===== config.mk =====
export PLATFORM = ihp-sg13g2
export DESIGN_NAME = logical_arbiter
export DESIGN_NICKNAME = d
export VERILOG_FILES = /design/src/rtl/logical_pkg.sv /design/src/rtl/logical_arbiter_rr_arbiter2.sv /design/src/rtl/logical_arbiter.sv
export SDC_FILE = /design/constraint.sdc
export NUM_CORES = 1
export LEC_CHECK = 0
export BUFFER_PORTS_ARGS = -buffer_cell sg13g2_buf_2
export CAP_MARGIN = 20
export CORE_UTILIZATION = 50
export CTS_BUF_LIST = sg13g2_buf_8
export DETAILED_ROUTE_END_ITERATION = 8
export HOLD_SLACK_MARGIN = 0.06
export PLACE_DENSITY_LB_ADDON = 0.15
export SLEW_MARGIN = 25
export SYNTH_ARGS = -nofsm -noshare
export SYNTH_HDL_FRONTEND = slang
export SYNTH_HIERARCHICAL = 1
export SYNTH_SLANG_ARGS = --single-unit

===== constraint.sdc =====
create_clock -name clk -period 1.7 [get_ports clk]
set_clock_uncertainty 0.2 [all_clocks]
set_input_delay 0 -clock clk [delete_from_list [all_inputs] [get_ports clk]]
set_output_delay 0 -clock clk [all_outputs]
set_load 0.03 [all_outputs]

===== src/rtl/logical_pkg.sv =====
// rtl/logical_pkg.sv - op codes, FSM states and operand widths for logical_arbiter
package logical_pkg;

  localparam int XY_W  = 4;
  localparam int Z_W   = 8;
  localparam int CNT_W = 4;

  typedef enum logic [1:0] {
    OP_AND = 2'b00,
    OP_OR  = 2'b01,
    OP_XOR = 2'b10,
    OP_NOT = 2'b11
  } opT;

  typedef enum logic [1:0] {
    IDLE = 2'b00,
    EXEC = 2'b01,
    RESP = 2'b10
  } stateT;

  function automatic logic [7:0] satInc8(input logic [7:0] v);
    return (v == 8'hFF) ? v : v + 8'd1;
  endfunction

endpackage


===== src/rtl/logical_arbiter_rr_arbiter2.sv =====
// rtl/logical_arbiter_rr_arbiter2.sv - two-way round-robin grant
// A tie goes to the requester that was not granted last time.
module rr_arbiter2
  import logical_pkg::*;
(
  input  logic valid0,
  input  logic valid1,
  input  logic lastGrant,
  output logic grant0,
  output logic grant1
);

  always_comb begin
    grant0 = 1'b0;
    grant1 = 1'b0;
    if (valid0 && valid1) begin
      grant0 = lastGrant;
      grant1 = !lastGrant;
    end else begin
      grant0 = valid0;
      grant1 = valid1;
    end
  end

endmodule


===== src/rtl/logical_arbiter.sv =====
// rtl/logical_arbiter.sv - shares one logical unit between two requesters
// Optional grant statistics under LOGICAL_ARB_STATS_EN.
module logical_arbiter
  import logical_pkg::*;
#(
  parameter int EXEC_CYCLES = 1
) (
  input  logic             clk,
  input  logic             resetN,
  input  logic             req0Valid,
  output logic             req0Ready,
  input  logic [XY_W-1:0]  req0X,
  input  logic [XY_W-1:0]  req0Y,
  input  logic [Z_W-1:0]   req0Z,
  input  logic [1:0]       req0Op,
  input  logic             req1Valid,
  output logic             req1Ready,
  input  logic [XY_W-1:0]  req1X,
  input  logic [XY_W-1:0]  req1Y,
  input  logic [Z_W-1:0]   req1Z,
  input  logic [1:0]       req1Op,
  output logic [XY_W-1:0]  luX,
  output logic [XY_W-1:0]  luY,
  output logic [Z_W-1:0]   luZ,
  output logic [1:0]       luOp,
  input  logic [Z_W-1:0]   luResult,
  output logic [Z_W-1:0]   result,
  output logic             resultValid,
  output logic             resultOwner,
  input  logic             resultReady
`ifdef LOGICAL_ARB_STATS_EN
  ,
  output logic [7:0]       grantCount0,
  output logic [7:0]       grantCount1
`endif
);

  stateT            state;
  stateT            stateNext;
  logic             lastGrant;
  logic [CNT_W-1:0] cycleCnt;
  logic [XY_W-1:0]  xReg;
  logic [XY_W-1:0]  yReg;
  logic [Z_W-1:0]   zReg;
  opT               opReg;
  logic             ownerReg;
  logic             grant0;
  logic             grant1;
  logic             fire0;
  logic             fire1;
  logic             fire;
  logic             lastExec;

  rr_arbiter2 uArb (
    .valid0    (req0Valid),
    .valid1    (req1Valid),
    .lastGrant (lastGrant),
    .grant0    (grant0),
    .grant1    (grant1)
  );

  // Ready is masked during reset so no requester sees a transfer that is discarded.
  assign req0Ready = resetN && (state == IDLE) && grant0;
  assign req1Ready = resetN && (state == IDLE) && grant1;
  assign fire0     = req0Valid && req0Ready;
  assign fire1     = req1Valid && req1Ready;
  assign fire      = fire0 || fire1;
  assign lastExec  = (cycleCnt == CNT_W'(EXEC_CYCLES - 1));

  assign luX         = xReg;
  assign luY         = yReg;
  assign luZ         = zReg;
  assign luOp        = opReg;
  assign resultValid = (state == RESP);
  assign resultOwner = ownerReg;

  always_comb begin
    stateNext = state;
    case (state)
      IDLE:    if (fire)        stateNext = EXEC;
      EXEC:    if (lastExec)    stateNext = RESP;
      RESP:    if (resultReady) stateNext = IDLE;
      default:                  stateNext = IDLE;
    endcase
  end

  always_ff @(posedge clk) begin
    if (!resetN) begin
      state     <= IDLE;
      lastGrant <= 1'b1;
      cycleCnt  <= '0;
      xReg      <= '0;
      yReg      <= '0;
      zReg      <= '0;
      opReg     <= OP_AND;
      ownerReg  <= 1'b0;
      result    <= '0;
    end else begin
      state <= stateNext;
      if (fire) begin
        xReg     <= fire1 ? req1X : req0X;
        yReg     <= fire1 ? req1Y : req0Y;
        zReg     <= fire1 ? req1Z : req0Z;
        opReg    <= opT'(fire1 ? req1Op : req0Op);
        ownerReg <= fire1;
        cycleCnt <= '0;
      end else if ((state == EXEC) && !lastExec) begin
        cycleCnt <= cycleCnt + 1'b1;
      end
      if ((state == EXEC) && lastExec) begin
        result <= luResult;
      end
      if ((state == RESP) && resultReady) begin
        lastGrant <= ownerReg;
      end
    end
  end

`ifdef LOGICAL_ARB_STATS_EN
  always_ff @(posedge clk) begin
    if (!resetN) begin
      grantCount0 <= '0;
      grantCount1 <= '0;
    end else begin
      if (fire0) grantCount0 <= satInc8(grantCount0);
      if (fire1) grantCount1 <= satInc8(grantCount1);
    end
  end
`endif

endmodule


==> reports/results.ini <==
[outcome]
status=complete, no violations

[detailed_routing]
drt_first_iter_violations=155
wire_per_inst_um=26.41
dr_total_vias=1873
drc=0
routed_wl_um=9031
drt_pass1_iterations=4
vias_per_cell=5.477
antenna_left=0

[die]
taps=0
die_w_um=113.3
start_util=0.5210
ios=79
dieHeight_um=113.3
core_area_mm2=0.005879
die_area_mm2=0.01283
rows=20

[global_route]
grt_max_degree=9
overflow=0
grt_util_all_layers=0.09692
antenna_found_initial=0
grt_pass1_wl_um=13060
grt_pass1_vias=1849

[synth]
synth_most_common_cell=dfrbpq_1
synth_top_area_share=0.5440
yosysWarnings=4
syn_avg_cell_area_um2=19.63
yosysUniqueCellTypes=27
synth_area_leader_cell=dfrbpq_1
syn_area_mm2=0.003063
synth_area_leaders=dfrbpq_1 (54%), a22oi_1 (6.4%), a21oi_2 (5.2%)
seq_area_frac_synth=0.5440
syn_inst=156
synth.cells.most_frequent=dfrbpq_1 (34), a22oi_1 (18), nor2_1 (13)
synth_seq_cells=34
synthFlopType=dfrbpq_1

[cells_and_area]
drive_gt1_frac=0.3538
fin_nets=387
num_antenna_cells=0
num-fill-cells=171
fin_area_mm2=0.005086
multi_input_area_mm2=0.001198
regArea_mm2=0.001666
final_cell_count_no_fill=342
area_growth_pct=66.05

[clock_network]
clockBufferDepth=2
root_buffer=buf_8
clock_sinks=34
cts_tree=built
cts_made_buffers=9
clock_latency_ps=170
htree_levels=3
clkSlewWorstSetupHoldPaths_ps=30

[sta]
drv_fanout=0
hold_slack_ps=144.4
tns_ps=0
fin_crit_ps=1700
hold_viol=0
setup_slack_ps=0.05396
timing.final.crit_share=1.000
setup_viol=0
max_slew_margin=0.9123
slew_violations=0
fmax_ghz=0.5883
worst_pin_slew_ps=219.8

[pwr]
ir_worst_vdd_mv=2.124
leakage_nw=107.9
p_per_area_mw_per_mm2=416.7

[job]
cap_violations=0

[place]
dp.cells=272
routabilityCongestion=0.5718
dpl_worst_slack_ps=358.7
place_area_mm2=0.003952
port_buffers=78
dp_hpwl_um=5163

[setup_path]
critical_path_class=primary input to flip-flop
end_kind=flip-flop
crit_required_ps=1550
worstPathArrival_ps=1550
start_kind=primary input
critPathMaxFanout=7

[min_path]
hold_class=flip-flop to flip-flop

[per-layer routing]
metal | global-route usage | vias to the layer above | routed length (um) | part of all wire
Metal5 | 0 | - | 0 | 0
Metal4 | 0.002271 | 0 | 488 | 0.054
Metal3 | 0.1255 | 88 | 3361 | 0.37
Metal2 | 0.2797 | 873 | 5181 | 0.57
Metal1 | - | 912 | - | -
[sequential cells by signal, summed over array words and instances (netlist names)]
register / flops
luZ: 8
result: 8
cycleCnt: 4
luX: 4
luY: 4
luOp: 2
state: 2
lastGrant: 1
resultOwner: 1
[critical path, stage by stage]
cell,delay (ps)
dlygate4sd3_1,360
buf_2,100
buf_2,100
nand4_1,130
buf_4,120
buf_1,180
nor2_2,100
a21oi_1,60
dlygate4sd3_1,410
[cells in the final DEF (no fill, tap or decap), drive strengths merged, types with 3 or more instances in the layout]
| cell type | instances |
|---|---|
| and2 | 11 |
| o21ai | 3 |
| xor2 | 3 |
| buf | 106 |
| and3 | 3 |
| nand2 | 4 |
| dlygate4sd3 | 51 |
| inv | 9 |
| a22oi | 18 |
| nor2 | 24 |
| nor2b | 3 |
| mux2 | 8 |
| tiehi | 34 |
| dfrbpq | 34 |
| a21oi | 22 |
[power by group]
group | switching [W] | total, W | internal (W)
clock | 0.000234 | 0.000633 | 0.000399
combinational | 0.000151 | 0.000323 | 0.000172
sequential | 0.0000198 | 0.00116 | 0.00114
[logic make-up after synthesis]
kind of cell           Yosys count  share of synthesized area
multiplexers                     8                    0.04740
flip-flops                      34                     0.5440
AO/OA/AOI/OAI                   43                     0.1574
AND/OR/NAND/NOR                 54                     0.1718
other                            1                   0.002370
XOR/XNOR                         3                    0.01422
buffers and inverters           13                    0.06281
[per-stage QoR]
step | utilization | total power, W
after floorplan | - | 0.001300
after global placement | 0.6722 | 0.001383
after detailed placement | 0.6722 | 0.001386
after CTS | 0.8556 | 0.002096
after global routing | 0.8651 | 0.002184
final | 0.8651 | 0.002119
[cell type report]
| type | count | share of cell area |
|---|---|---|
| Sequential cell | 34 | 0.3275 |
| Tie cell | 34 | 0.04852 |
| Timing Repair Buffer | 148 | 0.3371 |
| Multi-Input combinational cell | 108 | 0.2355 |
| Clock buffer | 9 | 0.04174 |
| Inverter | 3 | 0.003211 |
| Clock inverter | 6 | 0.006422 |
[repair_timing]
| item | 4_1_cts | 5_1_grt |
|---|---|---|
| endpoints found under the setup margin | 0 | 12 |
| hold buffers | 51 | 0 |
| gates resized for setup | 0 | 7 |
| setup buffers | 0 | 4 |
| endpoints found under the hold margin | 30 | 0 |
[final timing paths]
path              from  slack (ps)   endpoint  cells after the start
max             resetN        0.05     luX[3]                      9
min          lastGrant         140  lastGrant                      2
max reg2reg   state[1]          20     luX[3]                      7
min reg2reg  lastGrant         140  lastGrant                      2
No activity file was read; power rests on OpenSTA's default activity.
